$ cat config.mk
export PLATFORM = asap7
export DESIGN_NAME = pp_detect_sched
export DESIGN_NICKNAME = d
export VERILOG_FILES = /design/src/rtl/pp_detect_sched.sv
export SDC_FILE = /design/constraint.sdc
export NUM_CORES = 1
export LEC_CHECK = 0
export BUFFER_PORTS_ARGS = -buffer_cell BUFx2_ASAP7_75t_R
export CAP_MARGIN = 20
export CORE_MARGIN = 3
export CORE_UTILIZATION = 45
export CORNER = BC
export DETAILED_ROUTE_END_ITERATION = 10
export GPL_ROUTABILITY_DRIVEN = 0
export GPL_TIMING_DRIVEN = 0
export PLACE_DENSITY_LB_ADDON = 0.15
export SLEW_MARGIN = 20
export SYNTH_ARGS = -nofsm -noshare
export SYNTH_HDL_FRONTEND = slang
export SYNTH_SLANG_ARGS = --single-unit
$ cat constraint.sdc
# times in ps, capacitances in fF
create_clock -name Clk -period 218 [get_ports Clk]
set_input_delay 0 -clock Clk [delete_from_list [all_inputs] [get_ports Clk]]
set_output_delay 0 -clock Clk [all_outputs]
set_load 0.5 [all_outputs]
$ cat src/rtl/pp_detect_sched.sv
// pp_detect_sched: round-robin scheduler sharing one serial sequence detector among N_REQ
// requesters. The granted requester's word is latched, the detector is cleared, the word is
// shifted in MSB-first on det_w, and the detector's Moore output det_z is counted
// (saturating) over one sample per consumed bit. The count is returned with a done strobe.
//
// Ports:
//   Clk        clock, all state updates on the rising edge
//   Rst        synchronous reset, active-low
//   req        per-requester level request, held until its done
//   data       per-requester word, requester i at [i*DATA_W +: DATA_W]
//   grant      one-hot grant, high from arbitration until the done cycle ends
//   busy       high in every state except idle
//   done       one-cycle completion strobe
//   done_id    index of the completed requester, held until the next done
//   match_cnt  matches counted for the completed word, held until the next done
//   det_w      serial bit to the detector
//   det_rst    active-high detector reset
//   det_z      detector output
module pp_detect_sched #(
    parameter int unsigned N_REQ  = 4,
    parameter int unsigned ID_W   = 2,
    parameter int unsigned DATA_W = 8,
    parameter int unsigned CNT_W  = 4
) (
    input  logic                    Clk,
    input  logic                    Rst,
    input  logic [N_REQ-1:0]        req,
    input  logic [N_REQ*DATA_W-1:0] data,
    output logic [N_REQ-1:0]        grant,
    output logic                    busy,
    output logic                    done,
    output logic [ID_W-1:0]         done_id,
    output logic [CNT_W-1:0]        match_cnt,
    output logic                    det_w,
    output logic                    det_rst,
    input  logic                    det_z
);

    localparam int unsigned KW = (DATA_W > 1) ? $clog2(DATA_W) : 1;
    localparam logic [KW-1:0] KLast = KW'(DATA_W - 1);

    typedef enum logic [2:0] {StIdle, StClr, StShift, StDrain, StDone} state_e;

    state_e              state_q, state_d;
    logic [N_REQ-1:0]    grant_q, grant_d;
    logic                busy_q, busy_d;
    logic                done_q, done_d;
    logic [ID_W-1:0]     done_id_q, done_id_d;
    logic [CNT_W-1:0]    match_q, match_d;
    logic                det_w_q, det_w_d;
    logic                det_rst_q, det_rst_d;
    logic [ID_W-1:0]     ptr_q, ptr_d;
    logic [DATA_W-1:0]   shreg_q, shreg_d;
    logic [KW-1:0]       k_q, k_d;
    logic [CNT_W-1:0]    cnt_q, cnt_d;

    logic                found;
    logic [ID_W-1:0]     win_idx;
    logic [CNT_W-1:0]    cnt_sat;

    assign cnt_sat = (&cnt_q) ? cnt_q : cnt_q + 1'b1;

    // Round-robin search: first set request starting just above the last winner.
    always_comb begin
        int unsigned cand;
        found   = 1'b0;
        win_idx = '0;
        cand    = 0;
        for (int unsigned i = 1; i <= N_REQ; i++) begin
            cand = (32'(ptr_q) + i) % N_REQ;
            if (!found && req[cand]) begin
                found   = 1'b1;
                win_idx = cand[ID_W-1:0];
            end
        end
    end

    always_comb begin
        state_d   = state_q;
        grant_d   = grant_q;
        done_d    = 1'b0;
        done_id_d = done_id_q;
        match_d   = match_q;
        det_w_d   = 1'b0;
        det_rst_d = 1'b0;
        ptr_d     = ptr_q;
        shreg_d   = shreg_q;
        k_d       = k_q;
        cnt_d     = cnt_q;

        unique case (state_q)
            StIdle: begin
                if (found) begin
                    state_d          = StClr;
                    grant_d          = '0;
                    grant_d[win_idx] = 1'b1;
                    shreg_d          = data[win_idx*DATA_W +: DATA_W];
                    ptr_d            = win_idx;
                    det_rst_d        = 1'b1;
                end
            end
            StClr: begin
                cnt_d   = '0;
                k_d     = '0;
                det_w_d = shreg_q[DATA_W-1];
                shreg_d = shreg_q << 1;
                state_d = StShift;
            end
            StShift: begin
                // At k=0 the detector output still reflects its cleared state.
                if (k_q != '0 && det_z) begin
                    cnt_d = cnt_sat;
                end
                if (k_q == KLast) begin
                    state_d = StDrain;
                end else begin
                    k_d     = k_q + 1'b1;
                    det_w_d = shreg_q[DATA_W-1];
                    shreg_d = shreg_q << 1;
                end
            end
            StDrain: begin
                // Last sample: detector output after the final consumed bit.
                match_d   = det_z ? cnt_sat : cnt_q;
                done_d    = 1'b1;
                done_id_d = ptr_q;
                state_d   = StDone;
            end
            StDone: begin
                grant_d = '0;
                state_d = StIdle;
            end
            default: begin
                state_d = StIdle;
                grant_d = '0;
            end
        endcase

        busy_d = (state_d != StIdle);
    end

    always_ff @(posedge Clk) begin
        if (!Rst) begin
            state_q   <= StIdle;
            grant_q   <= '0;
            busy_q    <= 1'b0;
            done_q    <= 1'b0;
            done_id_q <= '0;
            match_q   <= '0;
            det_w_q   <= 1'b0;
            det_rst_q <= 1'b1;
            ptr_q     <= ID_W'(N_REQ - 1);
            shreg_q   <= '0;
            k_q       <= '0;
            cnt_q     <= '0;
        end else begin
            state_q   <= state_d;
            grant_q   <= grant_d;
            busy_q    <= busy_d;
            done_q    <= done_d;
            done_id_q <= done_id_d;
            match_q   <= match_d;
            det_w_q   <= det_w_d;
            det_rst_q <= det_rst_d;
            ptr_q     <= ptr_d;
            shreg_q   <= shreg_d;
            k_q       <= k_d;
            cnt_q     <= cnt_d;
        end
    end

    assign grant     = grant_q;
    assign busy      = busy_q;
    assign done      = done_q;
    assign done_id   = done_id_q;
    assign match_cnt = match_q;
    assign det_w     = det_w_q;
    assign det_rst   = det_rst_q;

endmodule

### Yosys cells after proc, flatten, opt, wreduce, memory -nomap -nowiden

Index checks and enable logic that the tools add are counted.

* reductions and logical operators: 20
* bitwise logic cells: 1
* shifts and indexed selects: 1
* equal/unequal tests: 7
* $add $sub $neg: 6
* $lt $le $gt $ge: 6
* multiplexer cells: 37

Operators by type and width (count)
* 32-bit by 6-bit variable part select with 8-bit output: 1
* 8-bit case mux with 3 select lines: 1
* 4-bit two-way mux: 4
* 8-bit two-way mux: 2
* 4-bit case mux with 2 select lines: 2
* 2-bit by 3-bit less-than comparator with 1-bit output, second input constant: 5
* 1-bit two-way mux: 13
* 3-bit case mux with 4 select lines: 1
* 3-bit two-way mux: 3
* 3-bit nonzero test: 3
* 1-bit binary-select mux with 2-bit select: 4
* 2-bit two-way mux: 4
* 2-bit AND reduction: 4
* 3-bit by 2-bit == test with 1-bit output, second input constant: 2
* 2-bit != test, second input constant: 3
* 3-bit case mux with 2 select lines: 1
* 1-bit logical AND: 5
* 2-bit by 1-bit adder with 2-bit output, second input constant: 2
* 2-bit adder, second input constant: 2
* 4-bit by 1-bit adder with 4-bit output, second input constant: 1
* 4-bit AND reduction: 1
* 3-bit by 1-bit adder with 3-bit output, second input constant: 1
* 3-bit by 1-bit == test with 1-bit output, second input constant: 1
* 3-bit == test, second input constant: 1
* other kinds (9): 11

* input port bits: 39
* logic and storage cells: 90
* output and inout port bits: 14
* flip-flop bits (word level): 34

### Longest topological paths before layout

Gate-level depths: netlist of run 1.

* depth after elaboration: 19
* gate-level depth with buffers: 8

### Worst setup path after synthesis of run 1

Ideal clock, no wire load.

* path kind: register -> register
* start point: register ptr_q[1]
* end point: register shreg_q[3]
* cell stages (with the launch flop): 8
* data arrival time: 179.0 ps
* setup time: 10.1 ps
* setup slack: 28.9 ps
* path through: DFFHQNx1 INVx1 AO221x1 AO32x1 BUFx6f INVx3 OR4x1 AO33x2

* longest elaborated chain between the ends: 16
* elaborated cells between the ends (all ways): 31
* those cells by class: 4 x add/sub; 1 x eq/ne; 1 x shift; 18 x mux; 7 x reduce/logical

Ends and longest elaborated chain
* from (decl): line 52 `logic [ID_W-1:0] ptr_q, ptr_d;`
* from (signal assigned): line 152 `ptr_q <= ID_W'(N_REQ - 1);`
* from (signal assigned): line 165 `ptr_q <= ptr_d;`
* 2-bit by 1-bit adder with 2-bit output: line 70 `cand = (32'(ptr_q) + i) % N_REQ;`
* 1-bit binary-select mux with 2-bit select: line 71 `if (!found && req[cand]) begin`
* 1-bit two-way mux (not written as such): line 71
* 1-bit two-way mux: line 71
* 1-bit logical NOT: line 71
* 1-bit logical AND: line 71
* 1-bit two-way mux: line 71
* 1-bit logical NOT: line 71
* 1-bit logical AND: line 71
* 1-bit two-way mux: line 71
* 1-bit logical NOT: line 71
* 1-bit logical AND: line 71
* 2-bit two-way mux: line 71
* 32-bit by 6-bit variable part select with 8-bit output: line 97 `shreg_d = data[win_idx*DATA_W +: DATA_W];`
* 8-bit two-way mux: line 93 `if (found) begin`
* 8-bit case mux with 3 select lines: line 91 `unique case (state_q)`
* to (signal assigned): line 166 `shreg_q <= shreg_d;`
* to (decl): line 53 `logic [DATA_W-1:0] shreg_q, shreg_d;`

Parallel ways exist; a longest one is shown, timed or not. The select of a mux whose other input is x is not followed.
A chain may end at the register's enable or synchronous reset.

### Worst setup path in the final report of run 1

Same ends and word-level chain as after synthesis.

==> impl_metrics.toml, run 1 <==
[run]
cap_violations = 0

[floorplanning]
io_pins = 53
start_util_pct = 47.3
die_w_um = 13.9
die_h_um = 13.9
die-area_um2 = 194
core-area_um2 = 59.6
placementRows = 28

[cells_and_area]
fillers = 388
seq_area_um2 = 9.62
layout.nets = 342
multi_input_area_um2 = 15.8
diodes = 0
fin_util_pct = 58.1
drive_gt1_share_pct = 42.2
syn2layout_area_growth_pct = 23.0

[clock_tree]
cts.path.max_buffers = 2
clk_pin_slew_worst_paths_ps = 21
ctsRootBufferMaster = "BUFx2"
htreeDepth = 2
clk_latency_ps = 37
cts_tree = "built"
cts_buffers = 5
clock-sinks = 33

[grt]
grt_start_max_net_pins = 11
grt_first_pass_wirelength_mm = 1.08
grt_use_total_pct = 4.32
overflow = 0
grt_pass1_vias = 2234

[timing]
max_freq_mhz = 4980
fin_crit_ps = 201
worst_pin_slew_ps = 55.7
hold_viol = 0
finClkSkew_ps = 2.58
final_max_slew_viol_count = 0
rsz0062_at_grt = "false"
setup_violations = 0
maxSlewHeadroom_pct = 82.6
tns_ps = 0
fin_crit_sh_pct = 92.2
layout_setup_ws_ps = 17.0
holdWs_ps = 1.44

[synth]
synthFlopType = "DFFHQNx1"
yosysSeqAreaShare_pct = 34.2
synth.top_cell.area_share_pct = 34.2
syn_area_um2 = 28.2
syn_inst = 237
yosys-top-cells-area = "DFFHQNx1 34%, AO21x1 9.6%, OA211x2 6.2%, AND3x1 5.9%, INVx1 5.6%"
netlist-cell-type-count = 29
synth_nets = 276
yosysWarnings = 1
avgSynthCellArea_um2 = 0.119
async_flop_share_pct = 0
yosys.area.top_type = "DFFHQNx1"
synth-seq-cells = 33

[power_and_ir_drop]
power_leakage_nw = 20.9
p_per_area_nw_per_um2 = 24900
power_mw = 0.863
ir_drop_mv = 5.47

[run_status]
status = "finished clean"

[worst_setup_path]
rrSetupSlack_ps = 17
crit_required_ps = 255
path_max_fanout = 10
reg2reg_from = "ptr_q[1]"
crit_path_end = "shreg_q[3]"
crit_arrival_ps = 238
crit_path_start_kind = "flop"
end_kind = "flop"
startpoint = "ptr_q[1]"
path_class = "flop to flop"
worstReg2RegEnd = "shreg_q[3]"
ff2ff_path_depth = 7

[routing]
viasPerCell = 6.57
wl_per_cell_um = 1.96
wl_um = 702
vias = 2360
drt_pass1_iterations = 4
drc_errors = 0
ant_nets = 0
drt_iter0_markers = 85

[worst_hold_path]
whs_path_depth = 4
hold_path.class = "input port to flop"

[place]
io_buffer_count = 50
post-dp-hpwl_um = 562
place_ws_ps = 13.9
flip-flops by register name, indices dropped and copies added (netlist names):
name and cells:
cnt_q 4, state_q 3, busy 1, match_cnt 4, det_rst 1, grant 4, ptr_q 2, shreg_q 8
k_q 3, done_id 2, det_w 1
critical path, cell delays in order, from the launching register on:
cell and delay (ps):
DFFHQNx1 53, INVx1 21, AO221x1 19, AO32x1 27
BUFx6f 19, INVx3 8, OR4x1 25, AO33x2 27
per-layer routing:
metal  GRT usage (%)  routed length [um]  part of all wire [%]
M2              8.62                 262                    37
M3              7.11                 287                    41
M4              2.76                  81                    12
M5              3.03                  70                    10
M6                 0                   0                     0
M7                 0                   0                     0
worst min path at each step:
stage / from / slack, ps / end
floorplan: Rst / 1 / state_q[1]
global placement: Rst / 21 / state_q[1]
detailed placement: Rst / 20 / state_q[1]
CTS: data[12] / 0.04 / shreg_q[4]
global route: data[18] / 0.3 / shreg_q[2]
finish: data[18] / 1 / shreg_q[2]
power by group:
| group | switching [mW] | internal [mW] | total [mW] | leakage [nW] |
|---|---|---|---|---|
| registers | 0.0328 | 0.306 | 0.339 | 5.29 |
| clock network | 0.0745 | 0.0478 | 0.122 | 0.348 |
| logic | 0.188 | 0.214 | 0.402 | 15.3 |
metrics by stage:
stage	cell area, um^2	cells
after CTS	34.5	357
after global routing	34.7	359
final	34.7	359
after detailed placement	33.4	343
after global placement	33.4	343
after floorplan	28.2	237
final cells by class:
cell class	instances	area share (%)
Clock buffer	7	1.60
Tap cell	56	4.71
Timing Repair Buffer	59	12.4
Buffer	12	3.24
Inverter	37	4.75
Multi-Input combinational cell	155	45.5
Sequential cell	33	27.8
Yosys cell counts, types with 2 or more instances:
cell type,number
INVx1,36
AO221x2,3
OR2x2,5
DFFHQNx1,33
NAND2x1,13
AO22x1,2
AO21x1,31
AND3x1,19
BUFx3,2
AO221x1,5
OR3x1,6
AOI21x1,2
NOR2x1,11
BUFx2,7
OA21x2,10
OR4x1,2
AO32x1,12
AND2x2,10
OA211x2,15
BUFx6f,3
AO33x2,2
kinds of logic after synthesis:
group | after synthesis | synth area share [%]
xor gates and xnor gates | 1 | 0.569
DFF | 33 | 34.2
and+or+nand+nor | 69 | 22.2
AOI/OAI and AO/OA | 85 | 33.3
buffers and inverters | 49 | 9.83
layout by cell type, fill, tap and decap left out, drive strengths merged, types with 6 or more instances in the layout:
master / instances
NOR2: 11
AO32: 12
DFFHQN: 33
INV: 37
OR2: 6
OA21: 10
AND2: 12
OR3: 6
AO221: 8
OA211: 15
NAND2: 13
BUF: 78
AO21: 31
AND3: 19
what timing repair did:
item | in CTS | in global routing
hold endpoints to repair | 6 | 2
hold buffers | 7 | 2
setup buffers | 0 | 0
resized for setup | 0 | 0
Power figures use the tool's default switching activity.
==> run 2: changes to the inputs <==
--- a/config.mk
+++ b/config.mk
@@ -5,12 +5,12 @@
 export SDC_FILE = /design/constraint.sdc
 export NUM_CORES = 1
 export LEC_CHECK = 0
-export BUFFER_PORTS_ARGS = -buffer_cell BUFx2_ASAP7_75t_R
 export CAP_MARGIN = 20
 export CORE_MARGIN = 3
 export CORE_UTILIZATION = 45
 export CORNER = BC
 export DETAILED_ROUTE_END_ITERATION = 10
+export DONT_BUFFER_PORTS = 1
 export GPL_ROUTABILITY_DRIVEN = 0
 export GPL_TIMING_DRIVEN = 0
 export PLACE_DENSITY_LB_ADDON = 0.15
==> constraint.sdc (replaced) <==
# times in ps, capacitances in fF
create_clock -name Clk -period 190 [get_ports Clk]
set_input_delay 0 -clock Clk [delete_from_list [all_inputs] [get_ports Clk]]
set_output_delay 0 -clock Clk [all_outputs]
set_load 0.5 [all_outputs]
==> impl_metrics.toml, run 2 (synthesized netlist as in run 1, its figures left out) <==
[worst_setup_path]
crit_path_end = "shreg_q[3]"
path_max_fanout = 8
startpoint = "ptr_q[1]"
end_kind = "flop"
crit_arrival_ps = 230
crit_path_start_kind = "flop"
cp.depth = 7
rrSetupSlack_ps = -3
crit_required_ps = 227
path_delay_family = "compound AO/OA/AOI/OAI gates"
slowest_delay_ps = 54
worstReg2RegEnd = "shreg_q[3]"
reg2reg_from = "ptr_q[1]"
cpMaxStageDelayCell = "DFFHQNx2"
path_class = "flop to flop"
worstPathCellList = "INVx2 > AO221x1 > AO32x1 > BUFx6f > INVx4 > OR4x1 > AO33x2"
crit_buf_inv = 3
ff2ff_path_depth = 7

[timing]
fin_crit_ps = 193
maxSlewHeadroom_pct = 83.5
setup_violations = 2
final_max_slew_viol_count = 0
finClkSkew_ps = 3.50
fin_crit_sh_pct = 101
worst_pin_slew_ps = 52.9
hold_viol = 0
rsz0062_at_grt = "true"
layout_setup_ws_ps = -2.62
max_freq_mhz = 5190

[cells_and_area]
layout_commonest_cell = "BUFx2"
diodes = 0
largest_reg_flops = 8
top_register = "shreg_q"
seq_area_um2 = 9.68
final_cell_mix = "51 x BUFx2, 35 x INVx1, 31 x AO21x1, 29 x DFFHQNx1, 18 x AND3x1"
fin_cells = 347
syn2layout_area_growth_pct = 21.8
drive_gt1_share_pct = 42.6
layout.nets = 330
multi_input_area_um2 = 15.9
final_area_um2 = 34.3
fillers = 347

[grt]
overflow = 0
grt_pass1_vias = 2269
grt_first_pass_wirelength_mm = 1.08
grt_use_total_pct = 4.39
grt_start_max_net_pins = 11

[place]
place_area_um2 = 29.8
io_buffer_count = 0
post-dp-hpwl_um = 536
placed_cells = 293

[power_and_ir_drop]
power_mw = 1.02
ir_drop_mv = 5.45
power_leakage_nw = 21.2
p_per_area_nw_per_um2 = 29700

[routing]
ant_nets = 0
wl_um = 749
viasPerCell = 7.03
wl_per_cell_um = 2.16
vias = 2440
drc_errors = 0
drt_pass1_iterations = 4
drt_iter0_markers = 103

[clock_tree]
clock-sinks = 33
htreeDepth = 2
cts_buffers = 5
cts.path.max_buffers = 2
clk_latency_ps = 37
clk_pin_slew_worst_paths_ps = 23
ctsRootBufferMaster = "BUFx2"
cts_tree = "built"

[worst_hold_path]
hold_path.class = "input port to flop"

[run]
cap_violations = 0

[floorplanning]
placementRows = 28
die_h_um = 13.9
die-area_um2 = 194
io_pins = 53
start_util_pct = 47.3
die_w_um = 13.9
core-area_um2 = 59.6

[run_status]
status = "finished, violations left"
failed_checks = "setup timing"
## run 2: layout make-up
cell class	instances	share of cell area (%)
Tap cell	56	4.76
Inverter	37	4.89
Sequential cell	33	28.2
Multi-Input combinational cell	155	46.4
Clock buffer	7	1.61
Timing Repair Buffer	47	10.5
Buffer	12	3.65
## run 2: through the flow
| stage | hold slack [ps] | TNS [ps] | utilization [%] | setup slack [ps] |
|---|---|---|---|---|
| global placement | 2.82 | -81.8 | 50.0 | -13.7 |
| global route | 1.19 | -14.5 | 57.6 | -4.78 |
| detailed placement | 2.68 | -86.8 | 50.0 | -13.3 |
| floorplan | 1.12 | 0 | - | 0.859 |
| CTS | 0.0322 | 0 | 56.2 | 0.837 |
| finish | 1.47 | -5.07 | 57.6 | -2.62 |
## run 2: worst min path at each step
stage             start    endpoint  slack (ps)  cells after the start
2_1_floorplan       Rst  state_q[1]           1                      1
3_3_place_gp        Rst  state_q[1]           3                      1
3_5_place_dp        Rst  state_q[1]           3                      1
4_1_cts        data[17]  shreg_q[1]        0.03                      4
5_1_grt        data[21]  shreg_q[5]           1                      4
6_report        data[2]  shreg_q[2]           1                      4
## run 2: where the power goes
group	switching (mW)	internal (mW)	total [mW]	leakage (nW)
registers	0.0348	0.354	0.389	5.42
logic	0.227	0.264	0.491	15.4
clock network	0.0859	0.0548	0.141	0.348
total	0.347	0.673	1.02	21.2
## run 2: metal layers
metal	routed length, um	global-route usage [%]	vias up	share of wire [%]
M3	289	6.44	151	39
M1	-	-	948	-
M2	271	8.84	1269	36
M4	90	2.78	66	12
M7	0	0	-	0
M5	98	4.04	6	13
M6	0	0	0	0
## run 2: timing repair
action                                 4_1_cts  5_1_grt
endpoints found under the hold margin       14        1
setup buffers                                3        5
setup endpoints to repair                   11        9
gates resized for setup                      8        6
hold buffers                                37        1
cloned                                       0        1
pin swaps                                    2        6
## run 2: worst reg2reg max path: stages (launching register included)
cell and delay [ps]:
DFFHQNx2 54, INVx2 11, AO221x1 16, AO32x1 30, BUFx6f 20, INVx4 9, OR4x1 25, AO33x2 27
==> run 3: changes to the inputs <==
--- a/config.mk
+++ b/config.mk
@@ -14,6 +14,7 @@
 export GPL_ROUTABILITY_DRIVEN = 0
 export GPL_TIMING_DRIVEN = 0
 export PLACE_DENSITY_LB_ADDON = 0.15
+export SKIP_CTS_REPAIR_TIMING = 1
 export SLEW_MARGIN = 20
 export SYNTH_ARGS = -nofsm -noshare
 export SYNTH_HDL_FRONTEND = slang
==> impl_metrics.toml, run 3 (synthesized netlist as in run 1, its figures left out) <==
[power_and_ir_drop]
ir_drop_mv = 5.36
p_int_mw = 0.664
combPwrFrac_pct = 47.5
power_mw = 1.01
power.net_switching_mw = 0.343
power_leakage_nw = 20.8
netSwitchingFraction_pct = 34.1
clockPowerShare_pct = 14.0
p_per_area_nw_per_um2 = 29700
seqPwrFrac_pct = 38.6

[grt]
grt_start_max_net_pins = 11
grt_use_total_pct = 4.03
grt_first_pass_wirelength_um = 995
grt_pass1_vias = 2027
overflow = 0

[timing]
worst_pin_slew_ps = 53.7
setup_violations = 1
max_freq_mhz = 5260
rsz0062_at_grt = "true"
hold_viol = 1
tns_ps = -0.186
fin_crit_sh_pct = 100
layout_setup_ws_ps = -0.186
fin_crit_ps = 190
final_max_slew_viol_count = 0
holdWs_ps = -0.518
maxSlewHeadroom_pct = 83.2
finClkSkew_ps = 2.67

[worst_setup_path]
crit_required_ps = 227
end_kind = "flop"
ff2ff_path_depth = 7
crit_arrival_ps = 227
worstReg2RegEnd = "shreg_q[3]"
path_max_fanout = 6
rrSetupSlack_ps = -0.2
crit_path_start_kind = "flop"
reg2reg_from = "ptr_q[1]"
path_class = "flop to flop"

[routing]
viasPerCell = 7.02
vias = 2416
drt_iter0_markers = 107
ant_nets = 0
wl_um = 733
drc_errors = 0
drt_pass1_iterations = 4
wl_per_cell_um = 2.13

[clock_tree]
cts.path.max_buffers = 2
ctsRootBufferMaster = "BUFx2"
htreeDepth = 2
cts_tree = "built"
clk_latency_ps = 37
clock-sinks = 33
clk_pin_slew_worst_paths_ps = 22
cts_buffers = 5

[cells_and_area]
fin_util_pct = 57.0
layout_commonest_cell = "BUFx2"
top_register = "shreg_q"
final_cell_mix = "51 x BUFx2, 35 x INVx1, 31 x AO21x1, 29 x DFFHQNx1, 18 x AND3x1"
syn2layout_area_growth_pct = 20.7
diodes = 0
drive_gt1_share_pct = 42.0
fin_cells = 344
largest_reg_flops = 8
layout.nets = 327

[place]
post-dp-hpwl_um = 536
place_ws_ps = -13.3
placed_cells = 293
io_buffer_count = 0

[run]
cap_violations = 0

[floorplanning]
die_w_um = 13.9
core-area_um2 = 59.6
die-area_um2 = 194
die_h_um = 13.9
placementRows = 28
io_pins = 53
start_util_pct = 47.3

[worst_hold_path]
hold_path.class = "input port to flop"
whs_path_depth = 3
hold_path_end = "grant[2]"
min-delay-start = "req[2]"

[run_status]
status = "finished, violations left"
failed_checks = "hold timing, setup timing"
[run 3: critical path, cell delays in order, from the launching register on]
cell and delay (ps):
DFFHQNx2 54, INVx2 13, AO221x1 16, AO32x2 28, BUFx6f 17, INVx3 7
OR4x1 24, AO33x2 28
[run 3: metrics by stage]
step	instance area, um^2	hold WS (ps)
floorplan	28.2	1.12
global placement	29.8	2.82
detailed placement	29.8	2.68
CTS	30.4	-39.8
global route	34.0	0.384
finish	34.0	-0.518
[run 3: final cells by class]
cell class              instances  area, um^2
flip-flops and latches         33        9.68
plain buffers                  12        1.25
inverters                      37        1.66
repair buffers                 44        3.28
fillers                       344        25.6
clock buffers                   7       0.554
multi-input cells             155        15.9
well taps                      56        1.63
[run 3: how the worst max path moves through the flow]
stage	slack [ps]	from	end
floorplan	0.9	ptr_q[1]	shreg_q[3]
global placement	-14	ptr_q[1]	shreg_q[3]
detailed placement	-13	ptr_q[1]	shreg_q[3]
CTS	-9	ptr_q[1]	shreg_q[7]
global route	-3	ptr_q[1]	shreg_q[3]
finish	-0.2	ptr_q[1]	shreg_q[3]
[run 3: power by group through the flow]
| stage | sequential (mW) | combinational (mW) | clock [mW] |
|---|---|---|---|
| floorplan | 0.396 | 0.382 | 0 |
| global placement | 0.400 | 0.422 | 0 |
| detailed placement | 0.400 | 0.422 | 0 |
| CTS | 0.389 | 0.423 | 0.142 |
| global route | 0.392 | 0.502 | 0.151 |
| finish | 0.389 | 0.478 | 0.141 |
[run 3: metal layers]
metal / routed length [um] / GRT usage, %
M7: 0 / 0
M6: 0 / 0
M5: 94 / 3.43
M4: 112 / 3.03
M3: 274 / 5.70
M2: 252 / 8.19
